$ cat src/rtl/onehot_select_sequencer.sv
// Registered one-hot select generator: loads an index on demand or scans it up/down
// at a programmable rate, with out-of-range load rejection and wrap reporting.
module onehot_select_sequencer #(
  parameter int SEL_W = 3,
  parameter int OUT_N = 8,
  parameter int DIV_W = 8
) (
  input  logic             clk,
  input  logic             rst,
  input  logic             en,
  input  logic [1:0]       mode,
  input  logic             load,
  input  logic [SEL_W-1:0] sel_in,
  input  logic [DIV_W-1:0] div,
  output logic [OUT_N-1:0] y,
  output logic [SEL_W-1:0] idx,
  output logic             valid,
  output logic             err,
  output logic             wrap
);

  typedef enum logic [1:0] {
    MODE_HOLD      = 2'b00,
    MODE_DECODE    = 2'b01,
    MODE_SCAN_UP   = 2'b10,
    MODE_SCAN_DOWN = 2'b11
  } mode_e;

  localparam logic [SEL_W:0]   LIMIT = (SEL_W+1)'(OUT_N);
  localparam logic [SEL_W-1:0] LAST  = SEL_W'(OUT_N - 1);
  localparam logic [OUT_N-1:0] ONE   = OUT_N'(1);

  mode_e            mode_cur, mode_q, mode_d;
  logic [SEL_W-1:0] idx_q, idx_d;
  logic             valid_q, valid_d;
  logic [DIV_W-1:0] cnt_q, cnt_d;
  logic             err_q, err_d;
  logic             wrap_q, wrap_d;
  logic [OUT_N-1:0] y_q, y_d;
  logic             tick;

  assign mode_cur = mode_e'(mode);

  always_ff @(posedge clk or posedge rst) begin
    if (rst) begin
      mode_q  <= MODE_HOLD;
      idx_q   <= '0;
      valid_q <= 1'b0;
      cnt_q   <= '0;
      err_q   <= 1'b0;
      wrap_q  <= 1'b0;
      y_q     <= '0;
    end else begin
      mode_q  <= mode_d;
      idx_q   <= idx_d;
      valid_q <= valid_d;
      cnt_q   <= cnt_d;
      err_q   <= err_d;
      wrap_q  <= wrap_d;
      y_q     <= y_d;
    end
  end

  always_comb begin
    mode_d  = mode_q;
    idx_d   = idx_q;
    valid_d = valid_q;
    cnt_d   = cnt_q;
    err_d   = 1'b0;
    wrap_d  = 1'b0;
    tick    = 1'b0;

    if (en) begin
      mode_d = mode_cur;
      // Priority: load beats tick; a mode change suppresses the tick and restarts the count.
      if (mode_cur == MODE_HOLD) begin
        cnt_d = '0;
      end else if (load) begin
        cnt_d = '0;
        if ({1'b0, sel_in} < LIMIT) begin
          idx_d   = sel_in;
          valid_d = 1'b1;
        end else begin
          valid_d = 1'b0;
          err_d   = 1'b1;
        end
      end else if (mode_cur == MODE_DECODE || mode_cur != mode_q) begin
        cnt_d = '0;
      end else if (cnt_q == div) begin
        cnt_d = '0;
        tick  = 1'b1;
      end else begin
        cnt_d = cnt_q + DIV_W'(1);
      end

      // Stepping wraps at OUT_N, not at the natural width of idx.
      if (tick) begin
        valid_d = 1'b1;
        if (!valid_q) begin
          idx_d = (mode_cur == MODE_SCAN_UP) ? '0 : LAST;
        end else if (mode_cur == MODE_SCAN_UP) begin
          if (idx_q == LAST) begin
            idx_d  = '0;
            wrap_d = 1'b1;
          end else begin
            idx_d = idx_q + SEL_W'(1);
          end
        end else begin
          if (idx_q == '0) begin
            idx_d  = LAST;
            wrap_d = 1'b1;
          end else begin
            idx_d = idx_q - SEL_W'(1);
          end
        end
      end
    end

    y_d = valid_d ? (ONE << idx_d) : '0;
  end

  assign y     = y_q;
  assign idx   = idx_q;
  assign valid = valid_q;
  assign err   = err_q;
  assign wrap  = wrap_q;

endmodule

$ cat config.mk
export PLATFORM = asap7
export DESIGN_NAME = onehot_select_sequencer
export DESIGN_NICKNAME = d
export VERILOG_FILES = /design/src/rtl/onehot_select_sequencer.sv
export SDC_FILE = /design/constraint.sdc
export NUM_CORES = 1
export LEC_CHECK = 0
export ABC_CLOCK_PERIOD_IN_PS = 420
export BUFFER_PORTS_ARGS = -buffer_cell BUFx2_ASAP7_75t_R
export CORE_MARGIN = 1
export CORE_UTILIZATION = 30
export CORNER = TC
export CTS_BUF_LIST = BUFx4_ASAP7_75t_R
export CTS_CLUSTER_DIAMETER = 8
export DETAILED_ROUTE_END_ITERATION = 8
export PLACE_DENSITY_LB_ADDON = 0.05
export SLEW_MARGIN = 25
export SYNTH_ARGS = -nofsm -noshare
export SYNTH_HDL_FRONTEND = slang
export SYNTH_SLANG_ARGS = --single-unit
$ cat constraint.sdc
# times in ps, capacitances in fF
create_clock -name clk -period 420 [get_ports clk]
set_input_delay 21 -clock clk [delete_from_list [all_inputs] [get_ports clk]]
set_output_delay 21 -clock clk [all_outputs]
set_load 1 [all_outputs]
; Yosys cells after proc, flatten, opt, wreduce, memory -nomap -nowiden
; Index checks and enable logic that the tools add are counted.
[totals]
ff_bits = 23
input_bits = 17
output_inout_bits = 14
[op_classes]
n_addsub = 3
n_eq_ne = 5
shift = 1
muxes = 29
reduce_logical = 3
[ops]
columns = operator, count
row1 = two-way mux 8 bit, 5
row2 = two-way mux 3 bit, 9
row3 = two-way mux 1 bit, 15
row4 = "adder 8 x 1 -> 8 bit, second input constant", 1
row5 = == test 8 bit, 1
row6 = "left shift 1 x 3 -> 8 bit, first input constant", 1
row7 = "adder 3 x 1 -> 3 bit, second input constant", 1
row8 = "== test 3 bit, second input constant", 1
row9 = zero test 3 bit, 1
row10 = "subtractor 3 x 1 -> 3 bit, second input constant", 1
row11 = "== test 2 x 1 -> 1 bit, second input constant", 1
row12 = "== test 2 bit, second input constant", 1
row13 = zero test 2 bit, 1
row14 = inequality test 2 bit, 1
row15 = logical OR 1 bit, 1

; Depth between registers and ports, before layout
; Gate-level depths: netlist of the first run.
[depth]
depth_word = 10
mapped_depth = 8
mapped_depth_nobuf = 7

; Worst setup path after synthesis of the first run
; OpenSTA, ideal clock, no wires.
[synth_timing]
path_type = reg-to-reg
start = reg cnt_q[2]
end = reg y_q[1] (netlist: y[1])
t_arrival_ps = 287.2
required_time_ps = 400.0
slack_ps = 112.7
stages_incl_launch_ff = 7
n_path_buf = 0
cell_sequence = DFFASRHQNx1 -> XNOR2x1 -> OR4x1 -> OA31x2 -> AOI221x1 -> OA31x2 -> AND3x2
[synth_between]
elab_chain_cells = 10
[synth_lines]
columns = element, line
row1 = from (decl), 36  ; logic [DIV_W-1:0] cnt_q, cnt_d;
row2 = from (signal assigned), 57  ; cnt_q <= cnt_d;
row3 = == test 8 bit (*), 89  ; end else if (cnt_q == div) begin
row4 = two-way mux 1 bit (*), 89
row5 = two-way mux 1 bit (*), 87  ; end else if (mode_cur == MODE_DECODE || mode_cur != mode_q) begin
row6 = two-way mux 1 bit (*), 78  ; end else if (load) begin
row7 = two-way mux 1 bit (*), 76  ; if (mode_cur == MODE_HOLD) begin
row8 = two-way mux 1 bit (*), 73  ; if (en) begin
row9 = two-way mux 3 bit, 97  ; if (tick) begin
row10 = two-way mux 3 bit, 73
row11 = left shift 1 x 3 -> 8 bit, 119  ; y_d = valid_d ? (ONE << idx_d) : '0;
row12 = two-way mux 8 bit (*), 119
row13 = net y_d[1], 39  ; logic [OUT_N-1:0] y_q, y_d;
row14 = to (signal assigned), 60  ; y_q <= y_d;
row15 = to (decl), 39
; Mark *: on every way through the listed nets, which the timed path passes. The rest lies on a longest branch. The select of a mux whose other input is x is not followed.
; A chain may end at the register's enable or synchronous reset.

; Worst setup path after layout of the first run
[layout_timing]
start = reg cnt_q[6]
end = reg y_q[3] (netlist: y[3])
; Same word-level chain as after synthesis.

==> reports/qor.txt, run 1 <==
Share of cells above drive strength 1 -> 37.4%
Crit path launch type -> flip-flop
Die Y -> 10.4 µm
Internal -> 0.0873 mW
PwrDens -> 5120 nW/µm²
Setup TNS Final -> 0 ps
Adder-Cell Fraction of Synth Area -> 0%
Number of DRC markers in iteration 0 -> 23
Post-Synthesis Cell Area -> 21.3 µm²
R2r setup slk -> 93 ps
Crit path from -> cnt_q[6]
Drt pass-1 iters -> 2
Comb pwr share -> 33.3%
Worst reg2reg endpoint -> y[3]
Initial Util -> 31.4%
FFs w/ async S/R, synth -> 100%
Fmax -> 3060 MHz
Area contributors post-synth -> DFFASRHQNx1, OA31x2, XNOR2x2
Clock Latency Late Sink -> 53 ps
Die width -> 10.4 µm
CTS Root Cell -> BUFx4
Main combinational cell family by area after synthesis -> compound AO/OA/AOI/OAI gates
Max-cap viol count -> 0
M4 wire len -> 25 µm
Crit. End Element -> flip-flop
Worst-Margin Slew -> 197 ps
Syn_area_per_cell -> 0.150 µm²
Final ANT Viol Nets -> 0
Simple-gate share of the synthesized area -> 20.9%
Syn. warnings -> 1
Cts bufs inserted -> 3
Fin nets -> 213
Switching Power -> 0.0464 mW
Area grow syn2layout -> 23.0%
Post-synth top area share -> 41.0%
First-pass GRT wire length -> 657 µm
Synth Register Bits -> 23
WHS -> 10.3 ps
Clk pwr share -> 25.5%
DRC Markers -> 0
Setup CP Type -> flip-flop to flip-flop
Compound-Gate Fraction of Synth Area -> 20.9%
CTS tree -> built
Die area -> 109 µm²
Final total power -> 0.134 mW
Fin crit period -> 327 ps
Lkg Pwr -> 16.5 nW
Final WS setup -> 93.2 ps
Final setup viols -> 0
CP Max Fanout -> 5
Vias post-DR -> 1394
Seq/Total Area, Yosys -> 41.0%
Dominant synthesized flop cell -> DFFASRHQNx1
Final Cycle Share -> 77.8%
Final hold viol count -> 0
Cells after synthesis -> 142
Most common cell after layout, fill and taps aside -> BUFx2
Multi-input gate area -> 11.1 µm²
Most frequent cells in the layout -> BUFx2, DFFASRHQNx1, TIEHIx1, INVx1, AND2x2
Max Buffers Root-to-Sink -> 2
Pre-CTS setup slack -> 95.8 ps
Cell variety after synth -> 37
PortBufs -> 29
Xor/xnor cell area share of the yosys netlist -> 10.2%
H-Tree Depth -> 1
Clock sink count -> 23
RSZ-0062 raised after global routing -> no
GPL Wtd Cong -> 0.507
PostCTS Resize Cnt -> 0
HPWL after DPL -> 315 µm
WP data required -> 457 ps
Worst r2r src -> cnt_q[6]
Seq pwr share -> 41.2%
FP Rows -> 30
Worst EP arrival -> 364 ps
Worst VDD drop -> 1.18 mV
Routed WL -> 390 µm
Antenna cell count -> 0
Placed cell area -> 25.6 µm²
GRT Total Usage -> 4.71%
Vias in the first global route -> 1379
Finished Cell Area -> 26.1 µm²
Area leader, netlist -> DFFASRHQNx1
Max-slew violations -> 0
Largest net degree at the start of global routing -> 24
Core box area -> 67.8 µm²
Sequential Area -> 8.72 µm²
I/O pins -> 31
Worst-path clk slew -> 25 ps
Sw frac -> 34.7%
M2 WL -> 169 µm
HP Class -> input port to flip-flop
End of the critical path -> y[3]
Clock Skew -> 2.67 ps
Routed WL per cell -> 1.53 µm
Reg2reg path depth -> 6
Grt ovf -> 0
Max_slew headroom -> 38.4%
Status -> finished clean
DR vias/cell -> 5.47
Fillers -> 373
WL M3 -> 177 µm
-- worst min-delay path by stage --
stage | startpoint | cells past startpoint | to
after global routing | sel_in[1] | 4 | idx[1]
after detailed placement | mode[1] | 2 | mode_q[1]
final | sel_in[1] | 4 | idx[1]
after CTS | sel_in[1] | 4 | idx[1]
after global placement | mode[1] | 2 | mode_q[1]
after floorplan | mode[0] | 1 | mode_q[0]
-- through the flow --
| stage | instances | util, % |
|---|---|---|
| final | 255 | 38.6 |
| after global routing | 255 | 38.6 |
| after CTS | 255 | 38.6 |
| after detailed placement | 249 | 37.8 |
| after global placement | 249 | 37.8 |
| after floorplan | 164 | - |
-- cells by family (layout without fill, tap and decap cells) --
group                  after synthesis  after routing
AO/OA/AOI/OAI                       33             33
other                                2             24
XOR/XNOR                            13             13
buffers and inverters               24             55
AND/OR/NAND/NOR                     47             47
flip-flops                          23             23
-- worst max-delay path, cell delays in order (launching register included) --
cell	delay [ps]
DFFASRHQNx1	86
XNOR2x1	31
OR4x2	59
OA31x2	37
AOI221x1	29
OA31x2	40
AND3x2	28
-- flip-flops by register name (all words and copies together), names as in the netlist --
register	flops
cnt_q	8
idx	3
mode_q	2
valid	1
wrap	1
y	8
-- repair_timing --
action | CTS | global route
endpoints found under the setup margin | 0 | 0
hold buffers | 2 | 0
endpoints found under the hold margin | 2 | 0
setup buffers | 0 | 0
-- metal layers --
metal / vias up / track usage (%) / part of all wire [%]
M7: - / 0 / 0
M6: 0 / 0 / 0
M5: 0 / 1.92 / 4.4
M4: 16 / 1.85 / 6.4
M3: 48 / 8.64 / 45
M2: 778 / 10.8 / 43
M1: 552 / - / -
-- cell usage after synthesis (5+ instances only) --
| master | count |
|---|---|
| AND2x2 | 9 |
| NAND2x1 | 7 |
| OA31x2 | 5 |
| AO21x1 | 5 |
| XNOR2x2 | 6 |
| DFFASRHQNx1 | 23 |
| OAI21x1 | 8 |
| OR3x1 | 6 |
| AOI21x1 | 5 |
| INVx1 | 18 |
| XNOR2x1 | 5 |
| AND3x1 | 7 |
-- area by class of cell --
class / instances / share of cell area (%)
multi-input combinational: 93 / 42.3
sequential: 23 / 33.4
timing repair buffer: 31 / 8.64
tap: 60 / 6.69
tie: 24 / 4.02
inverter: 20 / 3.63
clock buffer: 3 / 1.17
clock inverter: 1 / 0.223
-- power by group through the flow --
| stage | Combinational, mW | Sequential, mW | Clock, mW |
|---|---|---|---|
| 2_1_floorplan | 0.0348 | 0.0558 | 0 |
| 3_3_place_gp | 0.0447 | 0.0565 | 0 |
| 3_5_place_dp | 0.0448 | 0.0566 | 0 |
| 4_1_cts | 0.0452 | 0.0551 | 0.0351 |
| 5_1_grt | 0.0471 | 0.0555 | 0.0368 |
| 6_report | 0.0446 | 0.0550 | 0.0341 |
Power figures use the tool's default switching activity.
==> run 2, diff against run 1 <==
Settings changed: ABC_AREA from default to 1, ABC_CLOCK_PERIOD_IN_PS 420 to 290.
Clock period 420 ps to 290 ps, I/O delays scaled along.
==> reports/qor.txt, run 2 <==
Status -> finished clean
Area contributors post-synth -> DFFASRHQNx1, NOR2x1, XOR2x2
HP Class -> input port to flip-flop
Core box area -> 76.5 µm²
Routed WL -> 425 µm
Clock Skew -> 3.07 ps
Syn_area_per_cell -> 0.133 µm²
Max-cap viol count -> 0
Initial Util -> 31.2%
Sw frac -> 39.0%
Lkg Pwr -> 22.2 nW
Most used cell, CP -> NAND2x2
DRC Markers -> 0
Final Cycle Share -> 97.0%
Drt pass-1 iters -> 4
GPL Wtd Cong -> 0.518
Setup CP Type -> flip-flop to flip-flop
FP Rows -> 32
Fin nets -> 273
DR vias/cell -> 4.89
First-pass GRT wire length -> 693 µm
GRT Total Usage -> 4.57%
Seq/Total Area, Yosys -> 36.5%
CTS tree -> built
Syn. warnings -> 1
CTS Root Cell -> BUFx4
I/O pins -> 31
Slowest CP cell -> DFFASRHQNx1
RSZ-0062 raised after global routing -> yes
HPWL after DPL -> 356 µm
Internal -> 0.129 mW
Cts bufs inserted -> 3
Cells after synthesis -> 179
Area grow syn2layout -> 30.0%
Clock sink count -> 23
FFs w/ async S/R, synth -> 100%
Clk pwr share -> 25.0%
Routed WL per cell -> 1.33 µm
Most frequent cells in the layout -> BUFx2, NOR2x1, INVx1, DFFASRHQNx1, TIEHIx1
Cell variety after synth -> 29
Critical Path Stages -> 11
Dominant synthesized flop cell -> DFFASRHQNx1
Final total power -> 0.211 mW
WP data required -> 329 ps
Final setup viols -> 0
Worst EP arrival -> 320 ps
Die width -> 10.9 µm
Synth Register Bits -> 23
Worst Hold Depth -> 3
Die area -> 119 µm²
Post-synth top area share -> 36.5%
Post-Synthesis Cell Area -> 23.9 µm²
Final hold viol count -> 0
Synth cell count leaders -> NOR2x1, INVx1, DFFASRHQNx1
Fin crit period -> 281 ps
CP cell instances -> XOR2x2 > NAND2x2 > NOR2x2 > NAND2x2 > NOR2x2 > NOR2x1 > INVx1 > AOI21x1 > INVx3 > NAND2x2 > NOR2x1
Max Buffers Root-to-Sink -> 2
Crit path launch type -> flip-flop
Top-count cell post-synth -> NOR2x1
Max_slew headroom -> 39.9%
Max-slew violations -> 0
Seq pwr share -> 35.7%
Antenna cell count -> 0
Final ANT Viol Nets -> 0
Largest net degree at the start of global routing -> 24
Vias post-DR -> 1561
Placed cell count -> 308
Vias in the first global route -> 1526
Worst-Margin Slew -> 192 ps
Reg2reg path depth -> 11
Final instance count without filler cells -> 319
Fmax -> 3560 MHz
Number of DRC markers in iteration 0 -> 9
Clock Latency Late Sink -> 55 ps
Switching Power -> 0.0824 mW
CP delay by family, top -> simple AND/OR/NAND/NOR gates
CP Max Fanout -> 5
Comb pwr share -> 39.2%
Worst VDD drop -> 1.81 mV
Crit path buf inv count -> 2
Worst stage delay on the critical path -> 70 ps
Die Y -> 10.9 µm
Area leader, netlist -> DFFASRHQNx1
Most common cell after layout, fill and taps aside -> BUFx2
PortBufs -> 29
Grt ovf -> 0
Worst-path clk slew -> 26 ps
Crit. End Element -> flip-flop
Share of cells above drive strength 1 -> 38.8%
PwrDens -> 6810 nW/µm²
H-Tree Depth -> 1
==> run 2: changes by cell type after synthesis, moves of 4 or more <==
cell	delta
AO21x1	+4
OR3x1	-5
NOR2x1	+27
INVx1	+10
NAND2x2	+4
NAND2x1	+11
OA31x2	-5
AND2x2	-6
XOR2x2	+9
OA21x2	-4
XNOR2x1	-5
==> run 2: cells by family (layout without fill, tap and decap cells) <==
family / count (synthesis) / after routing / synth area share, %
AOI/OAI and AO/OA: 23 / 23 / 10.1
xor gates and xnor gates: 21 / 21 / 14.2
buffers and inverters: 37 / 91 / 8.61
DFF: 23 / 23 / 36.5
other: 2 / 24 / 0.366
and+or+nand+nor: 73 / 73 / 30.2
==> run 2: final cells by class <==
type | count | area, µm²
Fill cell | 438 | 45.5
Multi-Input combinational cell | 117 | 13.1
Sequential cell | 23 | 8.72
Timing Repair Buffer | 54 | 4.33
Tap cell | 64 | 1.87
Inverter | 33 | 1.56
Tie cell | 24 | 1.05
Clock buffer | 3 | 0.306
Clock inverter | 1 | 0.0875
==> run 2: worst paths after layout <==
kind                           start   endpoint  slack [ps]
min in group asynchronous        rst   cnt_q[7]           3
setup / recovery            cnt_q[0]       y[5]           9
hold reg to reg            mode_q[1]  mode_q[1]          76
setup reg to reg            cnt_q[0]       y[5]           9
max in group asynchronous        rst       wrap         253
hold / removal               mode[1]  mode_q[1]         0.8
==> run 2: power groups by stage <==
| stage | Combinational [mW] | Sequential, mW | Clock, mW |
|---|---|---|---|
| after detailed placement | 0.0819 | 0.0777 | 0 |
| after floorplan | 0.0595 | 0.0781 | 0 |
| after global placement | 0.0821 | 0.0777 | 0 |
| final | 0.0829 | 0.0755 | 0.0529 |
| after global routing | 0.0885 | 0.0759 | 0.0568 |
| after CTS | 0.0826 | 0.0756 | 0.0543 |
==> run 2: metrics by stage <==
stage	setup slack, ps	setup TNS, ps	hold slack [ps]	cell area, µm²	util (%)
after floorplan	0.666	0	21.6	24.8	-
after global placement	-0.0451	-0.0451	46.4	29.9	39.1
after detailed placement	1.47	0	46.5	29.9	39.1
after CTS	2.30	0	0.417	30.5	39.8
after global routing	-7.02	-36.0	1.32	31.1	40.6
final	8.75	0	0.830	31.1	40.6
==> run 2: per-layer routing <==
layer / wire length, µm / track usage [%] / share of wire [%] / vias to the layer above
M7: 0 / 0 / 0 / -
M1: - / - / - / 661
M2: 181 / 10.3 / 43 / 834
M5: 19 / 1.86 / 4.5 / 0
M4: 22 / 1.30 / 5.2 / 19
M6: 0 / 0 / 0 / 0
M3: 201 / 8.91 / 47 / 47
==> run 2: worst register-to-register path, stage delays in order (launching register included) <==
cell and delay (ps):
DFFASRHQNx1 70, XOR2x2 42, NAND2x2 12, NOR2x2 14
NAND2x2 14, NOR2x2 21, NOR2x1 16, INVx1 12
AOI21x1 19, INVx3 18, NAND2x2 14, NOR2x1 14
==> run 2: repair_timing <==
action                                 CTS  global route
setup endpoints to repair                0             9
gates resized for setup                  0             3
setup buffers                            0             5
endpoints found under the hold margin    2             0
hold buffers                             2             0
==> run 3, diff against run 2 <==
Settings changed: CORE_UTILIZATION 30 to 50, CTS_CLUSTER_SIZE from default to 10, PLACE_DENSITY from default to 0.77, PLACE_DENSITY_LB_ADDON 0.05 to default.
==> reports/qor.txt, run 3 (same netlist as run 2, synthesis figures left out) <==
Status -> finished clean
Most frequent cells in the layout -> BUFx2, NOR2x1, INVx1, DFFASRHQNx1, TIEHIx1
Largest net degree at the start of global routing -> 24
Fin nets -> 271
I/O pins -> 31
Lkg Pwr -> 21.6 nW
Cts bufs inserted -> 3
Vias in the first global route -> 1567
Finished Cell Area -> 30.3 µm²
CTS Root Cell -> BUFx4
CP delay by family, top -> simple AND/OR/NAND/NOR gates
WHS -> 2.28 ps
HP Class -> input port to flip-flop
Final Cycle Share -> 99.3%
Worst EP arrival -> 335 ps
GR Layer Usage M2 -> 11.8%
Clk pwr share -> 23.5%
H-Tree Depth -> 1
Worst stage delay on the critical path -> 72 ps
Max_slew headroom -> 41.0%
Final total power -> 0.205 mW
Die area -> 79.4 µm²
Crit path buf inv count -> 2
Setup TNS Final -> 0 ps
GRT Total Usage -> 6.34%
CTS tree -> built
CP cell instances -> XOR2x1 > NAND2x1 > NOR2x2 > NAND2x2 > NOR2x2 > NOR2x1 > INVx1 > AOI21x1 > INVx3 > NAND2x2 > NOR2x1
Die Y -> 8.91 µm
Fin crit period -> 288 ps
Sw frac -> 38.1%
Clock Latency Late Sink -> 53 ps
CP Max Fanout -> 5
Seq pwr share -> 36.9%
Area grow syn2layout -> 26.9%
Antenna cell count -> 0
GPL Wtd Cong -> 0.506
Final setup viols -> 0
Crit. End Element -> flip-flop
Routed WL -> 384 µm
Slowest CP cell -> DFFASRHQNx1
First-pass GRT wire length -> 640 µm
Grt ovf -> 0
Clock Skew -> 3.17 ps
WP data required -> 338 ps
Worst-Margin Slew -> 189 ps
GR Layer Usage M3 -> 14.5%
HPWL after DPL -> 321 µm
Worst VDD drop -> 1.83 mV
Max Buffers Root-to-Sink -> 2
Setup CP Type -> flip-flop to flip-flop
Crit path launch type -> flip-flop
Max-slew violations -> 0
Switching Power -> 0.0782 mW
Placed cell area -> 28.9 µm²
DR vias/cell -> 5.27
Comb pwr share -> 39.6%
Internal -> 0.127 mW
PortBufs -> 29
Share of cells above drive strength 1 -> 37.9%
Final hold viol count -> 0
Fmax -> 3470 MHz
FP Rows -> 25
Routed WL per cell -> 1.27 µm
Vias post-DR -> 1597
Most common cell after layout, fill and taps aside -> BUFx2
Core box area -> 46.3 µm²
GRT M4 Usage -> 2.10%
PwrDens -> 6770 nW/µm²
Number of DRC markers in iteration 0 -> 19
Initial Util -> 51.6%
GR peak layer -> M3
DRC Markers -> 0
Worst-path clk slew -> 25 ps
Die width -> 8.91 µm
Drt pass-1 iters -> 2
Clock sink count -> 23
Final ANT Viol Nets -> 0
RSZ-0062 raised after global routing -> yes
Max-cap viol count -> 0
==> run 3: cell types whose count changed in the layout (fill, tap and decap cells not counted) <==
cell / delta
NAND2x1: +1
NAND2x2: -1
BUFx6f: -1
INVx4: -1
INVx2: +1
BUFx3: -2
BUFx2: +1
==> run 3: layout make-up <==
class	count	area [µm²]
Clock inverter	1	0.0583
Timing Repair Buffer	52	4.08
Tap cell	50	1.46
Tie cell	24	1.05
Fill cell	250	16.0
Sequential cell	23	8.72
Clock buffer	3	0.306
Multi-Input combinational cell	117	13.1
Inverter	33	1.56
==> run 3: power groups by stage <==
stage	Clock [mW]	Combinational, mW	Sequential (mW)
final	0.0482	0.0814	0.0757
after global routing	0.0515	0.0856	0.0761
after CTS	0.0490	0.0791	0.0758
after detailed placement	0	0.0774	0.0777
after global placement	0	0.0770	0.0777
after floorplan	0	0.0595	0.0781
==> run 3: what timing repair did <==
item / in CTS / in global routing
pin swaps: 1 / 14
resized for setup: 0 / 2
hold buffers: 3 / 0
endpoints found under the hold margin: 3 / 0
setup endpoints to repair: 6 / 9
setup buffers: 1 / 8
==> run 3: per-stage QoR <==
| stage | std cells | util [%] | setup WS [ps] |
|---|---|---|---|
| after floorplan | 201 | - | 0.666 |
| after global placement | 287 | 62.4 | 5.97 |
| after detailed placement | 287 | 62.4 | -0.503 |
| after CTS | 295 | 63.8 | 0.770 |
| after global routing | 303 | 65.5 | -8.70 |
| final | 303 | 65.5 | 2.11 |
==> run 3: routing by layer <==
| layer | vias up | share of wire, % | wire, µm |
|---|---|---|---|
| M1 | 657 | - | - |
| M2 | 856 | 35 | 133 |
| M3 | 64 | 53 | 203 |
| M4 | 20 | 8.3 | 32 |
| M5 | 0 | 3.9 | 15 |
| M6 | 0 | 0 | 0 |
| M7 | - | 0 | 0 |
==> run 3: path summary, 6_finish.rpt <==
path	start	slack (ps)	end	depth (start not counted)
min	mode[1]	2	mode_q[1]	3
max in group asynchronous	rst	254	idx[2]	2
max reg2reg	cnt_q[3]	2	y[5]	11
min reg2reg	mode_q[1]	75	mode_q[1]	2
max	cnt_q[3]	2	y[5]	11
min in group asynchronous	rst	5	y[1]	2
==> run 3: worst min-delay path, stage by stage <==
cell,delay (ps)
BUFx2,15
BUFx2,22
AO21x1,21
